### config.mk
export PLATFORM = ihp-sg13g2
export DESIGN_NAME = fifo_rd_ctrl_flat
export DESIGN_NICKNAME = d
export VERILOG_FILES = /design/src/rtl/fifo_rd_ctrl_if.sv /design/src/rtl/fifo_rd_ctrl.sv /design/src/flat_wrapper.sv
export SDC_FILE = /design/constraint.sdc
export NUM_CORES = 1
export LEC_CHECK = 0
export BUFFER_PORTS_ARGS = -buffer_cell sg13g2_buf_1
export CAP_MARGIN = 40
export CORE_MARGIN = 17
export CORE_UTILIZATION = 44
export DETAILED_ROUTE_END_ITERATION = 10
export PLACE_DENSITY = 0.85
export SLEW_MARGIN = 5
export SYNTH_ARGS = -nofsm -noshare
export SYNTH_HDL_FRONTEND = slang
export SYNTH_SLANG_ARGS = --single-unit
### constraint.sdc
create_clock -name rclk -period 1.05 [get_ports rclk]
set_clock_uncertainty 0.2 [all_clocks]
set_input_delay 0.315 -clock rclk [delete_from_list [all_inputs] [get_ports rclk]]
set_output_delay 0.315 -clock rclk [all_outputs]
set_load 0.01 [all_outputs]
### src/rtl/fifo_rd_ctrl_if.sv
// Read-side bundle between the async FIFO read controller, its memory and the write domain.
// slave = controller side, master = consumer/memory/write-domain side.
interface fifo_rd_ctrl_if #(
  parameter int ADDR_SIZE = 3,
  parameter int DATA_SIZE = 8
);
  logic                 rd_en;
  logic [ADDR_SIZE:0]   wptr_gray;
  logic [DATA_SIZE-1:0] mem_rdata;
  logic [ADDR_SIZE-1:0] raddr;
  logic [ADDR_SIZE:0]   rptr_gray;
  logic [DATA_SIZE-1:0] rdata;
  logic                 rvalid;
  logic                 rempty;
  logic                 rd_underflow;
  logic                 ralmost_empty;

  modport slave (
    input  rd_en, wptr_gray, mem_rdata,
    output raddr, rptr_gray, rdata, rvalid, rempty, rd_underflow, ralmost_empty
  );

  modport master (
    output rd_en, wptr_gray, mem_rdata,
    input  raddr, rptr_gray, rdata, rvalid, rempty, rd_underflow, ralmost_empty
  );
endinterface

### src/rtl/fifo_rd_ctrl.sv
// Async FIFO read controller: 2-flop Gray sync of wptr, binary/Gray read pointer, empty flag, 1-cycle read data.
// Optional RD_ALMOST_EMPTY_EN builds a registered level-based almost-empty flag; otherwise it mirrors rempty.
module fifo_rd_ctrl #(
  parameter int ADDR_SIZE = 3,
  parameter int DATA_SIZE = 8,
  parameter int AE_LEVEL  = 2
) (
  input  logic           rclk,
  input  logic           rrst,
  fifo_rd_ctrl_if.slave  bus
);
  localparam int PTR_W = ADDR_SIZE + 1;

  if (AE_LEVEL < 0 || AE_LEVEL >= (2**PTR_W)) begin : g_ae_range
    $error("AE_LEVEL out of range for the pointer width");
  end

  logic [PTR_W-1:0]     r_wq1;
  logic [PTR_W-1:0]     r_wq2;
  logic [PTR_W-1:0]     r_rbin;
  logic [PTR_W-1:0]     r_rgray;
  logic [DATA_SIZE-1:0] r_rdata;
  logic                 r_rvalid;
  logic                 r_rempty;
  logic                 r_underflow;

  logic                 w_accept;
  logic [PTR_W-1:0]     w_rbin_next;
  logic [PTR_W-1:0]     w_rgray_next;

  assign w_accept     = bus.rd_en & ~r_rempty;
  assign w_rbin_next  = r_rbin + PTR_W'(w_accept);
  assign w_rgray_next = (w_rbin_next >> 1) ^ w_rbin_next;

  always_ff @(posedge rclk or posedge rrst) begin
    if (rrst) begin
      r_wq1       <= '0;
      r_wq2       <= '0;
      r_rbin      <= '0;
      r_rgray     <= '0;
      r_rdata     <= '0;
      r_rvalid    <= 1'b0;
      r_rempty    <= 1'b1;
      r_underflow <= 1'b0;
    end else begin
      r_wq1    <= bus.wptr_gray;
      r_wq2    <= r_wq1;
      r_rbin   <= w_rbin_next;
      r_rgray  <= w_rgray_next;
      // Compare against the post-increment pointer so the last-word read flags empty on its own edge.
      r_rempty <= (w_rgray_next == r_wq2);
      r_rvalid <= w_accept;
      if (w_accept) begin
        r_rdata <= bus.mem_rdata;
      end
      if (bus.rd_en && r_rempty) begin
        r_underflow <= 1'b1;
      end
    end
  end

`ifdef RD_ALMOST_EMPTY_EN
  localparam logic [PTR_W-1:0] AE_LVL = PTR_W'(AE_LEVEL);

  logic [PTR_W-1:0] w_wbin;
  logic [PTR_W-1:0] w_level;
  logic             r_ae;

  always_comb begin
    w_wbin = '0;
    for (int i = 0; i < PTR_W; i++) begin
      w_wbin[i] = ^(r_wq2 >> i);
    end
  end

  assign w_level = w_wbin - w_rbin_next;

  always_ff @(posedge rclk or posedge rrst) begin
    if (rrst) begin
      r_ae <= 1'b1;
    end else begin
      r_ae <= (w_level <= AE_LVL);
    end
  end

  assign bus.ralmost_empty = r_ae;
`else
  assign bus.ralmost_empty = r_rempty;
`endif

  assign bus.raddr        = r_rbin[ADDR_SIZE-1:0];
  assign bus.rptr_gray    = r_rgray;
  assign bus.rdata        = r_rdata;
  assign bus.rvalid       = r_rvalid;
  assign bus.rempty       = r_rempty;
  assign bus.rd_underflow = r_underflow;
endmodule

### src/flat_wrapper.sv
// flat-port wrapper written by rule: the top's interface ports become plain ports
module fifo_rd_ctrl_flat 
#(
  parameter int ADDR_SIZE = 3,
  parameter int DATA_SIZE = 8,
  parameter int AE_LEVEL  = 2
)
  (rclk, rrst, bus_rd_en, bus_wptr_gray, bus_mem_rdata, bus_raddr, bus_rptr_gray, bus_rdata, bus_rvalid, bus_rempty, bus_rd_underflow, bus_ralmost_empty);
  fifo_rd_ctrl_if #(.ADDR_SIZE(ADDR_SIZE), .DATA_SIZE(DATA_SIZE)) bus_i ();
  input  logic rclk;
  input  logic rrst;
  input wire logic [$bits(bus_i.rd_en)-1:0] bus_rd_en;
  input wire logic [$bits(bus_i.wptr_gray)-1:0] bus_wptr_gray;
  input wire logic [$bits(bus_i.mem_rdata)-1:0] bus_mem_rdata;
  output wire logic [$bits(bus_i.raddr)-1:0] bus_raddr;
  output wire logic [$bits(bus_i.rptr_gray)-1:0] bus_rptr_gray;
  output wire logic [$bits(bus_i.rdata)-1:0] bus_rdata;
  output wire logic [$bits(bus_i.rvalid)-1:0] bus_rvalid;
  output wire logic [$bits(bus_i.rempty)-1:0] bus_rempty;
  output wire logic [$bits(bus_i.rd_underflow)-1:0] bus_rd_underflow;
  output wire logic [$bits(bus_i.ralmost_empty)-1:0] bus_ralmost_empty;
  assign bus_i.rd_en = bus_rd_en;
  assign bus_i.wptr_gray = bus_wptr_gray;
  assign bus_i.mem_rdata = bus_mem_rdata;
  assign bus_raddr = bus_i.raddr;
  assign bus_rptr_gray = bus_i.rptr_gray;
  assign bus_rdata = bus_i.rdata;
  assign bus_rvalid = bus_i.rvalid;
  assign bus_rempty = bus_i.rempty;
  assign bus_rd_underflow = bus_i.rd_underflow;
  assign bus_ralmost_empty = bus_i.ralmost_empty;
  fifo_rd_ctrl #(.ADDR_SIZE(ADDR_SIZE), .DATA_SIZE(DATA_SIZE), .AE_LEVEL(AE_LEVEL)) u_core (.rclk(rclk), .rrst(rrst), .bus(bus_i));
endmodule
### Word-level counts from Yosys, hierarchy flattened

Cells that the tools add are included.

| word-level totals | value |
|---|---|
| flip-flop bits (word level) | 27 |
| bits of input ports | 15 |
| output and inout bits | 19 |

| cells by class | value |
|---|---|
| add/sub/neg operators | 1 |
| equality and inequality tests | 1 |
| bitwise operators | 3 |
| reduce and logical (&&, ||, !) cells | 1 |

Operators with widths:

| operator | number |
|---|---|
| $add 4x1->4 | 1 |
| $eq 4x4->1 | 1 |
| $xor 3x4->4 | 1 |
| $and 1x1->1 | 1 |
| $logic_and 1x1->1 | 1 |
| $not 1->1 | 1 |

### Logic depth before layout (Yosys ltp)

Gate-level depths: netlist (run 1).

| logic depth | value |
|---|---|
| word-level depth | 5 |
| depth in mapped cells | 4 |
| depth with buffers taken out | 4 |

### Least setup slack after synthesis (run 1)

No wires, ideal clock.

| timing path | value |
|---|---|
| path type | input to register |
| from | input port bus_rd_en |
| to | register u_core.r_rempty, in the netlist u_core.bus.ralmost_empty |
| library setup time | 0.133 ns |
| data arrival time | 0.765 ns |
| data required time | 0.717 ns |
| slack | -0.048 ns |
| cell stages on the path | 4 |
| path buffers | 0 |
| path through | and2_1 nand4_1 xnor2_1 nand4_1 |

| between the ends | value |
|---|---|
| cells in the longest elaborated chain, start to end | 4 |

Ends and longest elaborated chain:

| item | line | source |
|---|---|---|
| start, declared | flat_wrapper.sv:12 | `input wire logic [$bits(bus_i.rd_en)-1:0] bus_rd_en;` |
| $and 1x1->1 | fifo_rd_ctrl.sv:31 | `assign w_accept = bus.rd_en & ~r_rempty;` |
| $add 4x1->4 | fifo_rd_ctrl.sv:32 | `assign w_rbin_next = r_rbin + PTR_W'(w_accept);` |
| $xor 3x4->4 | fifo_rd_ctrl.sv:33 | `assign w_rgray_next = (w_rbin_next >> 1) ^ w_rbin_next;` |
| $eq 4x4->1 | fifo_rd_ctrl.sv:51 | `r_rempty <= (w_rgray_next == r_wq2);` |
| end signal, assigned | fifo_rd_ctrl.sv:51 |  |
| end, declared | fifo_rd_ctrl.sv:24 | `logic r_rempty;` |

No other way between the ends.
A chain may end at the register's enable or synchronous reset.

### Worst setup path in the final report (run 1)

| timing path | value |
|---|---|
| from | register u_core.r_rempty, in the netlist u_core.bus.ralmost_empty |
| to | register u_core.r_rempty, in the netlist u_core.bus.ralmost_empty |

| between the ends | value |
|---|---|
| cells in the longest elaborated chain, start to end | 5 |

Ends and longest elaborated chain:

| item | line | source |
|---|---|---|
| $not 1->1 | fifo_rd_ctrl.sv:31 |  |
| $and 1x1->1 | fifo_rd_ctrl.sv:31 |  |
| $add 4x1->4 | fifo_rd_ctrl.sv:32 |  |
| $xor 3x4->4 | fifo_rd_ctrl.sv:33 |  |
| net u_core.w_rgray_next[0] | fifo_rd_ctrl.sv:29 | `logic [PTR_W-1:0] w_rgray_next;` |
| $eq 4x4->1 | fifo_rd_ctrl.sv:51 |  |

The timed path passes the listed nets, and every way through them passes these cells.

==> key figures, run 1 <==
Min path
  • HP Start: u_core.r_wq1[1]$_DFF_PP0_
  • Hold WC Path Type: reg -> reg
  • WHS Path Cells: 0
  • Hold worst-path end: u_core.r_wq2[1]$_DFF_PP0_

Setup path
  • Reg2Reg Launch Point: u_core.bus.ralmost_empty$_DFF_PP1_
  • Reg2Reg Capture Point: u_core.bus.ralmost_empty$_DFF_PP1_
  • CP max FO: 5
  • CP endpoint kind: flip-flop
  • Worst EP arrival: 0.97 ns
  • Crit path launch type: flip-flop
  • Flop2flop setup slack: -0.04 ns
  • Worst r2r path cells: 5
  • Critical path class: reg -> reg
  • Worst Path Required: 0.93 ns

Layout
  • Reg area: 0.001288 mm^2
  • Area of the multi-input gates: 453.6 um^2
  • Filler instances: 166
  • Non-Filler Instances: 136
  • Antenna diode count: 0
  • Share of layout cells above drive strength 1: 0.3015
  • Post-Layout Inst Area: 0.002527 mm^2
  • Nets: 151
  • Commonest cells after routing, fill and taps aside: 44 x buf_1, 18 x dfrbpq_1, 17 x buf_2
  • Commonest non-fill, non-tap cell in the layout: buf_1
  • Area delta synth->final: 45.26%

Placed design
  • Placed Area: 0.002110 mm^2
  • DP Wirelength: 2125 um
  • Dpl cells: 107
  • Routability cong.: 0.5137
  • Buffers added on ports: 33

Power
  • Comb pwr share: 0.368
  • Cell-internal power: 2.602 mW
  • Peak supply drop: 14.05 mV
  • Part of the power in the clock network: 0.087
  • Net Switching: 786.0 uW
  • P_leak: 100.5 nW
  • Sw frac: 0.2320
  • Power share of the sequential group: 0.545
  • P per Cell Area: 1340 mW/mm^2

Die
  • Core area: 0.003774 mm^2
  • Io pins: 34
  • Starting Density: 0.4611
  • Die Wd: 96.89 um
  • Total die area: 0.009387 mm^2
  • Row count: 16
  • N_taps: 0
  • Die Span Y: 96.89 um

Synth
  • Top cells by area, synth: dfrbpq_1 73%, xnor2_1 11%, mux2_1 8.3%, nand4_1 1.9%, nor2b_1 1.0%
  • Post-Synthesis Cells: 61
  • Simple-Gate Fraction of Synth Area: 0.03962
  • #FFs+latches synth: 26
  • Xor/xnor share of the synthesized area: 0.1168
  • Largest family of logic cells by synthesized area: XOR/XNOR gates
  • Seq/Total Area, Yosys: 0.7320
  • Synth area leader: dfrbpq_1
  • Post-Synthesis Mean Instance Area: 28.52 um^2
  • Yosys warns: 1
  • Compound-Gate Fraction of Synth Area: 0.01251
  • Post-Syn Nets: 76
  • Mapped Area: 0.001740 mm^2
  • Mux cell area share after synthesis: 0.08342
  • Top cell type's share of synthesized area: 0.7320
  • Post-synth cell types: 13

Routing
  • Iter 0 DRT Violations: 37
  • Via count: 659
  • Antenna Nets Post-Route: 0
  • DRC violations left: 0
  • Wire per inst: 22.38 um
  • WL final: 3043 um
  • TritonRoute pass-1 iters: 4
  • Routed vias/inst: 4.846

Timing
  • Slew Limit Fails: 0
  • Final Hold Fails: 0
  • Pins over their fanout limit: 0
  • RSZ-0062 raised after global routing: true
  • Setup violations, final: 5
  • Least-Margin Pin Slew: 0.1443 ns
  • Final Critical Period: 1.087 ns
  • Final worst slack: -0.03669 ns
  • Upper clock frequency limit: 0.9202 GHz
  • Slew Limit Headroom: 0.9424
  • Post-route clock period utilization: 1.035

Run status
  • Run status: complete, but fails checks
  • Failing checks: setup timing

Clocking
  • Clk sinks: 26
  • CTS tree: built
  • H-Tree Depth: 2
  • Clock buffer count from CTS: 5
  • Worst-skew pair later-pin latency: 0.20 ns
  • Clock root buffer: buf_2
  • Worst-path clk slew: 0.07 ns
  • Max Buffers Root-to-Sink: 2

GRT
  • Initial antenna violation count: 0
  • GRT Util Overall: 0.04917
  • Global-route wire length before repair: 4723 um
  • Largest net degree at the start of global routing: 9
  • Remaining Overflow, GRT: 0
  • Vias in the first global route: 696

Flow run
  • Max-Cap Viols: 0
==> logic make-up after synthesis <==
family                 Yosys count
flip-flops                      26
buffers and inverters            4
multiplexers                     8
AO/OA/AOI/OAI                    2
XOR/XNOR                        14
AND/OR/NAND/NOR                  7
==> flip-flops by register name (all words and copies together), names as in the netlist <==
| register | flops |
|---|---|
| u_core.bus.rptr_gray | 3 |
| u_core.bus.rdata | 8 |
| u_core.r_rbin | 4 |
| u_core.bus.ralmost_empty | 1 |
| u_core.r_wq1 | 4 |
| u_core.bus.rd_underflow | 1 |
| u_core.bus.rvalid | 1 |
| u_core.r_wq2 | 4 |
==> power groups by stage <==
stage,clock network [mW],registers (mW),logic [mW]
after global placement,0,1.84,0.787
after CTS,0.308,1.84,1.10
after global routing,0.343,1.87,1.35
after floorplan,0,1.92,0.393
after detailed placement,0,1.86,0.808
final,0.295,1.85,1.25
==> area by class of cell <==
class                   count  share of cell area
clock buffers               5             0.01795
clock inverters             2            0.004307
inverters                   2            0.007179
multi-input cells          31              0.1795
flip-flops and latches     26              0.5097
repair buffers             70              0.2814
==> per-layer routing <==
metal   part of all wire  wire length, um  GRT usage  vias to the layer above
Metal5                 0                0          0                        -
Metal4             0.016               48          0                        0
Metal2              0.59             1781     0.1417                      279
Metal1                 -                -          -                      373
Metal3              0.40             1213    0.06552                        7
==> cell usage after synthesis <==
cell type / n
mux2_1: 8
nand4_1: 3
a21o_1: 1
buf_1: 1
buf_2: 1
and2_1: 1
dfrbpq_1: 26
xnor2_1: 13
nor2b_1: 2
xor2_1: 1
inv_1: 2
nand3_1: 1
a21oi_1: 1
==> worst max path at each step <==
stage | startpoint | to | slack (ns) | cells past startpoint
after floorplan | bus_rd_en | u_core.bus.ralmost_empty$_DFF_PP1_ | -0.03 | 4
after global placement | bus_rd_en | u_core.bus.rdata[3]$_DFFE_PP0P_ | -0.16 | 5
after detailed placement | bus_rd_en | u_core.bus.ralmost_empty$_DFF_PP1_ | -0.18 | 5
after CTS | u_core.r_rbin[0]$_DFF_PP0_ | bus_raddr[0] | -0.05 | 2
after global routing | u_core.r_rbin[0]$_DFF_PP0_ | u_core.bus.ralmost_empty$_DFF_PP1_ | -0.09 | 6
final | u_core.bus.ralmost_empty$_DFF_PP1_ | u_core.bus.ralmost_empty$_DFF_PP1_ | -0.04 | 5
==> metrics by stage <==
| stage | hold WS (ns) | total power, mW | utilization | worst slack, ns | TNS, ns |
|---|---|---|---|---|---|
| floorplan | -0.01642 | 2.313 | - | -0.02785 | -0.02785 |
| global placement | -0.01639 | 2.629 | 0.5591 | -0.1620 | -1.773 |
| detailed placement | -0.01214 | 2.665 | 0.5591 | -0.1812 | -1.928 |
| CTS | 0.007408 | 3.239 | 0.6365 | -0.05398 | -0.1634 |
| global route | 0.01068 | 3.563 | 0.6697 | -0.09469 | -0.5720 |
| finish | 0.003353 | 3.388 | 0.6697 | -0.03669 | -0.1425 |
==> worst max-delay path, stage by stage, from the launching register on <==
cell and delay [ns]:
dfrbpq_2 0.23, buf_2 0.09, a21oi_2 0.07, xnor2_1 0.13
xnor2_1 0.13, nand4_1 0.11
==> what timing repair did <==
item / CTS / global route
pin swaps: 3 / 4
resized for setup: 18 / 20
endpoints found under the hold margin: 4 / 0
hold buffers: 4 / 0
endpoints found under the setup margin: 13 / 28
setup buffers: 11 / 9
Power figures use the tool's default switching activity.
==> run 2: changes to the inputs <==
Settings changed: REMOVE_ABC_BUFFERS set to 1, SLEW_MARGIN 5 to 25.
==> run 2 against run 1 <==
The flow still finishes with violations (setup timing). Maximum frequency decreased by 1.4%. Clock power decreased by 2%. First-iteration DRC count increased by 27%. Final cell count decreased by 2.9%. Clock-buffer cell count unchanged. Combinational power about the same. Register-to-register slack got worse by 0.02 ns. Global-route usage increased by 0.057 points. Setup slack got worse by 0.016 ns. Sequential power about the same. Utilization increased by 0.77 points. Power increased by 1.4%. Critical endpoint unchanged.
==> key figures, run 2 (synthesis results as in run 1) <==
Run status
  • Run status: complete, but fails checks
  • Failing checks: setup timing

Timing
  • Slew Limit Fails: 0 (unchanged)
  • Post-route clock period utilization: 1.050 (+0.01500)
  • Setup violations, final: 5 (unchanged)
  • Final Hold Fails: 0 (unchanged)
  • Least-Margin Pin Slew: 0.1555 ns (+0.01125 ns)
  • Upper clock frequency limit: 0.9071 GHz (-1.4%)
  • Final worst slack: -0.05244 ns (-0.01575 ns)
  • Pins over their fanout limit: 0 (unchanged)
  • Slew Limit Headroom: 0.9380 (-0.004485)
  • Setup TNS: -0.1756 ns (-0.03316 ns)
  • RSZ-0062 raised after global routing: true
  • Final Critical Period: 1.102 ns (+0.01575 ns)

Routing
  • Antenna Nets Post-Route: 0 (unchanged)
  • Wire per inst: 23.98 um (+7.2%)
  • Routed vias/inst: 5.129 (+5.8%)
  • TritonRoute pass-1 iters: 4 (unchanged)
  • Iter 0 DRT Violations: 47 (+27%)
  • Via count: 677 (+2.7%)
  • WL final: 3165 um (+4.0%)
  • DRC violations left: 0 (unchanged)

Layout
  • Final Core Density: 0.6774 (+0.007692)
  • Share of layout cells above drive strength 1: 0.2955 (-0.006016)
  • Commonest non-fill, non-tap cell in the layout: buf_1
  • Commonest cells after routing, fill and taps aside: 41 x buf_1, 17 x dfrbpq_1, 13 x xnor2_1, 13 x buf_2, 13 x buf_8
  • Max reg flops: 8 (unchanged)
  • Area delta synth->final: 46.92%
  • Antenna diode count: 0 (unchanged)
  • Nets: 147 (-2.6%)

Setup path
  • Worst Path Buf+Inv: 1 (unchanged)
  • CP max FO: 3 (-2)
  • Cell family with most CP delay: simple AND/OR/NAND/NOR gates
  • Crit path launch type: flip-flop
  • CP peak stage delay: 0.23 ns (about the same)
  • Critical path class: reg -> reg
  • Worst EP arrival: 0.97 ns (about the same)
  • Worst path cell trace: buf_8, nand4_1, nor2b_2, xnor2_1, nand4_1
  • Worst Path Required: 0.91 ns (-0.02 ns)
  • CP endpoint kind: flip-flop
  • CP max stage cell: dfrbpq_2
  • Crit-path most repeated cell: nand4_1

Die
  • Core area: 0.003774 mm^2 (unchanged)
  • Io pins: 34 (unchanged)
  • Die Span Y: 96.89 um (unchanged)
  • Row count: 16 (unchanged)
  • Starting Density: 0.4611 (unchanged)
  • Total die area: 0.009387 mm^2 (unchanged)
  • Die Wd: 96.89 um (unchanged)
  • N_taps: 0 (unchanged)

GRT
  • GRT Util Overall: 0.04974 (+0.0005678)
  • Vias in the first global route: 728 (+4.6%)
  • Remaining Overflow, GRT: 0 (unchanged)
  • Largest net degree at the start of global routing: 9 (unchanged)
  • Initial antenna violation count: 0 (unchanged)
  • Global-route wire length before repair: 4968 um (+5.2%)

Clocking
  • Clock root buffer: buf_2
  • Clock buffer count from CTS: 5 (unchanged)
  • Worst-path clk slew: 0.07 ns (about the same)
  • H-Tree Depth: 2 (unchanged)
  • Clk sinks: 26 (unchanged)
  • Max Buffers Root-to-Sink: 2 (unchanged)
  • CTS tree: built
  • Worst-skew pair later-pin latency: 0.19 ns (about the same)

Placed design
  • Routability cong.: 0.4981 (-3.0%)
  • DP Wirelength: 2242 um (+5.5%)
  • Buffers added on ports: 33 (unchanged)

Min path
  • Hold WC Path Type: reg -> reg

Power
  • Peak supply drop: 23.80 mV (+69%)
  • P per Cell Area: 1343 mW/mm^2 (+0.23%)
  • P_leak: 101.4 nW (+0.90%)

Flow run
  • Max-Cap Viols: 0 (unchanged)
==> run 2: worst reg2reg max path, delay by kind of cell, from the launching register on <==
| kind | cells | stage delay [ns] |
|---|---|---|
| and+or+nand+nor | 3 | 0.39 |
| buffers and inverters | 1 | 0.08 |
| xor gates and xnor gates | 1 | 0.09 |
| DFF | 1 | 0.23 |
==> run 2: final cells by class <==
class | instances | area (um^2)
Fill cell | 159 | 1217
Multi-Input combinational cell | 31 | 451.8
Timing Repair Buffer | 66 | 742.1
Clock buffer | 5 | 45.36
Sequential cell | 26 | 1290
Inverter | 2 | 16.33
Clock inverter | 2 | 10.89
==> run 2: repair_timing <==
| item | 4_1_cts | 5_1_grt |
|---|---|---|
| setup buffers | 11 | 5 |
| hold endpoints to repair | 4 | 0 |
| pin swaps | 4 | 4 |
| setup endpoints to repair | 7 | 17 |
| hold buffers | 4 | 0 |
| resized for setup | 19 | 17 |
==> run 2: through the flow <==
step                      power (mW)  instance area, um^2  hold slack, ns  worst slack [ns]  instances
final                          3.434                 2556        0.002370          -0.05244        132
after global routing           3.598                 2556        0.006993           -0.1342        132
after CTS                      3.252                 2453        0.002322          -0.02683        129
after detailed placement       2.651                 2141        -0.01312           -0.2218        107
after global placement         2.614                 2141        -0.01631           -0.1677        107
after floorplan                2.293                 1724        -0.01642           -0.2266         59
==> run 2: final timing paths <==
path / from / to / slack, ns / cells past startpoint
max in group asynchronous: rrst / u_core.bus.rptr_gray[1]$_DFF_PP0_ / 0.28 / 4
hold reg to reg: u_core.r_wq1[3]$_DFF_PP0_ / u_core.r_wq2[3]$_DFF_PP0_ / 0.002 / 0
setup / recovery: u_core.r_rbin[1]$_DFF_PP0_ / u_core.bus.ralmost_empty$_DFF_PP1_ / -0.05 / 5
setup reg to reg: u_core.r_rbin[1]$_DFF_PP0_ / u_core.bus.ralmost_empty$_DFF_PP1_ / -0.05 / 5
min in group asynchronous: rrst / u_core.bus.rdata[3]$_DFFE_PP0P_ / 0.16 / 2
hold / removal: u_core.r_wq1[3]$_DFF_PP0_ / u_core.r_wq2[3]$_DFF_PP0_ / 0.002 / 0
==> run 2: where the power goes <==
group | internal (mW) | total (mW) | switching, mW
clock network | 0.102 | 0.290 | 0.188
logic | 0.792 | 1.27 | 0.481
registers | 1.75 | 1.87 | 0.124
==> run 2: layer usage <==
layer   routed length [um]  share of wire  vias up  GRT usage
Metal1                   -              -      363          -
Metal2                1899           0.60      293     0.1391
Metal4                 119          0.038        0   0.004262
Metal3                1146           0.36       21    0.06630
Metal5                   0              0        -          0
==> run 3: changes to the inputs <==
Settings changed: CORE_MARGIN 17 to not set, CTS_CLUSTER_DIAMETER set to 60, MAX_ROUTING_LAYER set to Metal4.
==> run 3 against run 2 <==
The flow still finishes with violations (setup timing). Setup slack improved by 0.015 ns. Critical path depth did not move. Highest routed layer unchanged. Critical endpoint unchanged. Final area fell by 6.7%. Register-to-register slack barely moved. Largest cell class unchanged. Sequential cell count did not move. Worst hold slack improved by 0.0016 ns.
==> key figures, run 3 (synthesis results as in run 1) <==
Placed design
  • Placed Area: 0.002101 mm^2 (-1.9%)
  • DP Wirelength: 2291 um (+2.2%)
  • Routability cong.: 0.6334 (+27%)
  • Dpl cells: 109 (+1.9%)
  • Buffers added on ports: 33 (unchanged)

Routing
  • TritonRoute pass-1 iters: 4 (unchanged)
  • Max layer used: Metal4
  • WL final: 3125 um (-1.3%)
  • Routed vias/inst: 5.068 (-1.2%)
  • Antenna Nets Post-Route: 0 (unchanged)
  • DR WL Metal4: 8 um (-93%)
  • DRC violations left: 0 (unchanged)
  • Iter 0 DRT Violations: 50 (+6.4%)
  • Via count: 674 (-0.44%)
  • DR WL Metal3: 1344 um (+17%)
  • Wire per inst: 23.50 um (-2.0%)
  • Wl on Metal2: 1772 um (-6.7%)

Layout
  • Final Core Density: 0.6322 (-0.04519)
  • Commonest cells after routing, fill and taps aside: 46 x buf_1, 19 x buf_2, 19 x dfrbpq_1
  • Reg area: 0.001286 mm^2 (-0.28%)
  • Nets: 148 (+0.68%)
  • Non-Filler Instances: 133 (+0.76%)
  • Area delta synth->final: 37.12%
  • Area of the multi-input gates: 442.7 um^2 (-2.0%)
  • Max reg flops: 8 (unchanged)
  • Commonest non-fill, non-tap cell in the layout: buf_1
  • Share of layout cells above drive strength 1: 0.2331 (-0.06237)
  • Antenna diode count: 0 (unchanged)
  • Filler instances: 189 (+19%)
  • Post-Layout Inst Area: 0.002386 mm^2 (-6.7%)

Min path
  • WHS Path Cells: 0 (unchanged)
  • HP Start: u_core.r_wq1[2]$_DFF_PP0_
  • Hold worst-path end: u_core.r_wq2[2]$_DFF_PP0_
  • Hold WC Path Type: reg -> reg

Clocking
  • CTS tree: built
  • Clock root buffer: buf_2
  • Clk sinks: 26 (unchanged)
  • Worst-skew pair later-pin latency: 0.20 ns (about the same)
  • H-Tree Depth: 2 (unchanged)
  • Max Buffers Root-to-Sink: 2 (unchanged)
  • Worst-path clk slew: 0.07 ns (about the same)
  • Clock buffer count from CTS: 5 (unchanged)

Setup path
  • Crit path launch type: flip-flop
  • Worst Path Buf+Inv: 1 (unchanged)
  • Critical path class: reg -> reg
  • Flop2flop setup slack: -0.04 ns (about the same)
  • Worst EP arrival: 0.97 ns (about the same)
  • Reg2Reg Capture Point: u_core.bus.ralmost_empty$_DFF_PP1_
  • CP Depth: 5 (unchanged)
  • Reg2Reg Launch Point: u_core.bus.ralmost_empty$_DFF_PP1_
  • CP endpoint kind: flip-flop
  • CP peak stage delay: 0.22 ns (about the same)
  • Cell family with most CP delay: simple AND/OR/NAND/NOR gates
  • Worst r2r path cells: 5 (unchanged)
  • Worst Path Required: 0.93 ns (+0.02 ns)
  • CP max stage cell: dfrbpq_2
  • Worst path cell trace: buf_1, nand4_1, nor2b_2, xnor2_1, nand4_1
  • Crit-path most repeated cell: nand4_1
  • CP max FO: 5 (+2)

Timing
  • Setup violations, final: 5 (unchanged)
  • Slew Limit Fails: 0 (unchanged)
  • Post-route clock period utilization: 1.036 (-0.01386)
  • Final Hold Fails: 0 (unchanged)
  • Least-Margin Pin Slew: 0.1502 ns (-0.005355 ns)
  • Slew Limit Headroom: 0.9401 (+0.002136)
  • Pins over their fanout limit: 0 (unchanged)
  • Final worst slack: -0.03789 ns (+0.01455 ns)
  • Final Critical Period: 1.088 ns (-0.01455 ns)
  • RSZ-0062 raised after global routing: true
  • Upper clock frequency limit: 0.9192 GHz (+1.3%)

Power
  • P_leak: 103.5 nW (+2.0%)
  • Sw frac: 0.2350 (+0.003962)
  • P per Cell Area: 1320 mW/mm^2 (-1.8%)
  • Cell-internal power: 2.409 mW (-8.8%)
  • Peak supply drop: 7.693 mV (-68%)
  • Part of the power in the clock network: 0.093 (+0.009)
  • Comb pwr share: 0.324 (-0.047)
  • Net Switching: 740.1 uW (-6.7%)
  • Power share of the sequential group: 0.584 (+0.039)

GRT
  • GRT Util Overall: 0.06775 (+0.01801)
  • Initial antenna violation count: 0 (unchanged)
  • Vias in the first global route: 766 (+5.2%)
  • Global-route wire length before repair: 4975 um (+0.14%)
  • Remaining Overflow, GRT: 0 (unchanged)
  • Largest net degree at the start of global routing: 9 (unchanged)

Run status
  • Run status: complete, but fails checks
  • Failing checks: setup timing

Flow run
  • Max-Cap Viols: 0 (unchanged)

Die
  • Io pins: 34 (unchanged)
  • Total die area: 0.009581 mm^2 (+2.1%)
  • Starting Density: 0.4611 (unchanged)
  • Die Wd: 97.89 um (+1.0%)
  • Core area: 0.003774 mm^2 (unchanged)
  • N_taps: 0 (unchanged)
  • Die Span Y: 97.89 um (+1.0%)
  • Row count: 16 (unchanged)
[run 3: cell count changes in the layout (fill, tap and decap cells not counted), moves of 2 or more]
cell,previous run,this run
dfrbpq_2,9,7
dfrbpq_1,17,19
buf_1,41,46
buf_8,13,2
buf_2,13,19
[run 3: cell type report]
type | instances | share of cell area
flip-flops and latches | 26 | 0.5392
inverters | 2 | 0.005323
clock inverters | 2 | 0.004563
clock buffers | 5 | 0.01901
repair buffers | 67 | 0.2464
multi-input cells | 31 | 0.1856
[run 3: per-layer routing]
metal	GRT usage	up-vias
Metal5	-	-
Metal4	0	0
Metal3	0.07501	4
Metal2	0.1257	304
Metal1	-	366
[run 3: power groups by stage]
stage | logic [mW] | registers [mW] | clock network (mW)
5_1_grt | 1.12 | 1.86 | 0.334
4_1_cts | 0.977 | 1.83 | 0.303
3_5_place_dp | 0.761 | 1.88 | 0
6_report | 1.02 | 1.84 | 0.292
2_1_floorplan | 0.374 | 1.92 | 0
3_3_place_gp | 0.734 | 1.86 | 0
[run 3: repair_timing]
action,CTS,global route
hold buffers,4,0
setup buffers,9,6
gates resized for setup,14,8
cloned,0,0
endpoints found under the setup margin,7,18
endpoints found under the hold margin,4,0
pin swaps,2,1
[run 3: how the worst max path moves through the flow]
stage / from / end / slack [ns]
global route: u_core.bus.ralmost_empty$_DFF_PP1_ / u_core.bus.ralmost_empty$_DFF_PP1_ / -0.16
CTS: u_core.r_rbin[1]$_DFF_PP0_ / bus_raddr[1] / -0.03
global placement: bus_rd_en / u_core.bus.ralmost_empty$_DFF_PP1_ / -0.15
detailed placement: bus_rd_en / u_core.bus.ralmost_empty$_DFF_PP1_ / -0.19
finish: u_core.bus.ralmost_empty$_DFF_PP1_ / u_core.bus.ralmost_empty$_DFF_PP1_ / -0.04
floorplan: bus_rd_en / u_core.bus.ralmost_empty$_DFF_PP1_ / -0.23
[run 3: worst register-to-register path: cells and delay by family, from the launching register on]
kind	cells	stage delay [ns]
DFF	1	0.22
xor gates and xnor gates	1	0.09
buffers and inverters	1	0.07
and+or+nand+nor	3	0.37
[run 3: stage by stage]
stage	hold WS (ns)	TNS [ns]	total power, mW	setup WS (ns)
after floorplan	-0.01642	-3.478	2.293	-0.2266
after global routing	0.01078	-0.4826	3.318	-0.1650
final	0.003922	-0.08508	3.149	-0.03789
after CTS	0.004592	-0.06383	3.110	-0.02588
after detailed placement	-0.01578	-1.572	2.639	-0.1873
after global placement	-0.01590	-1.467	2.596	-0.1530
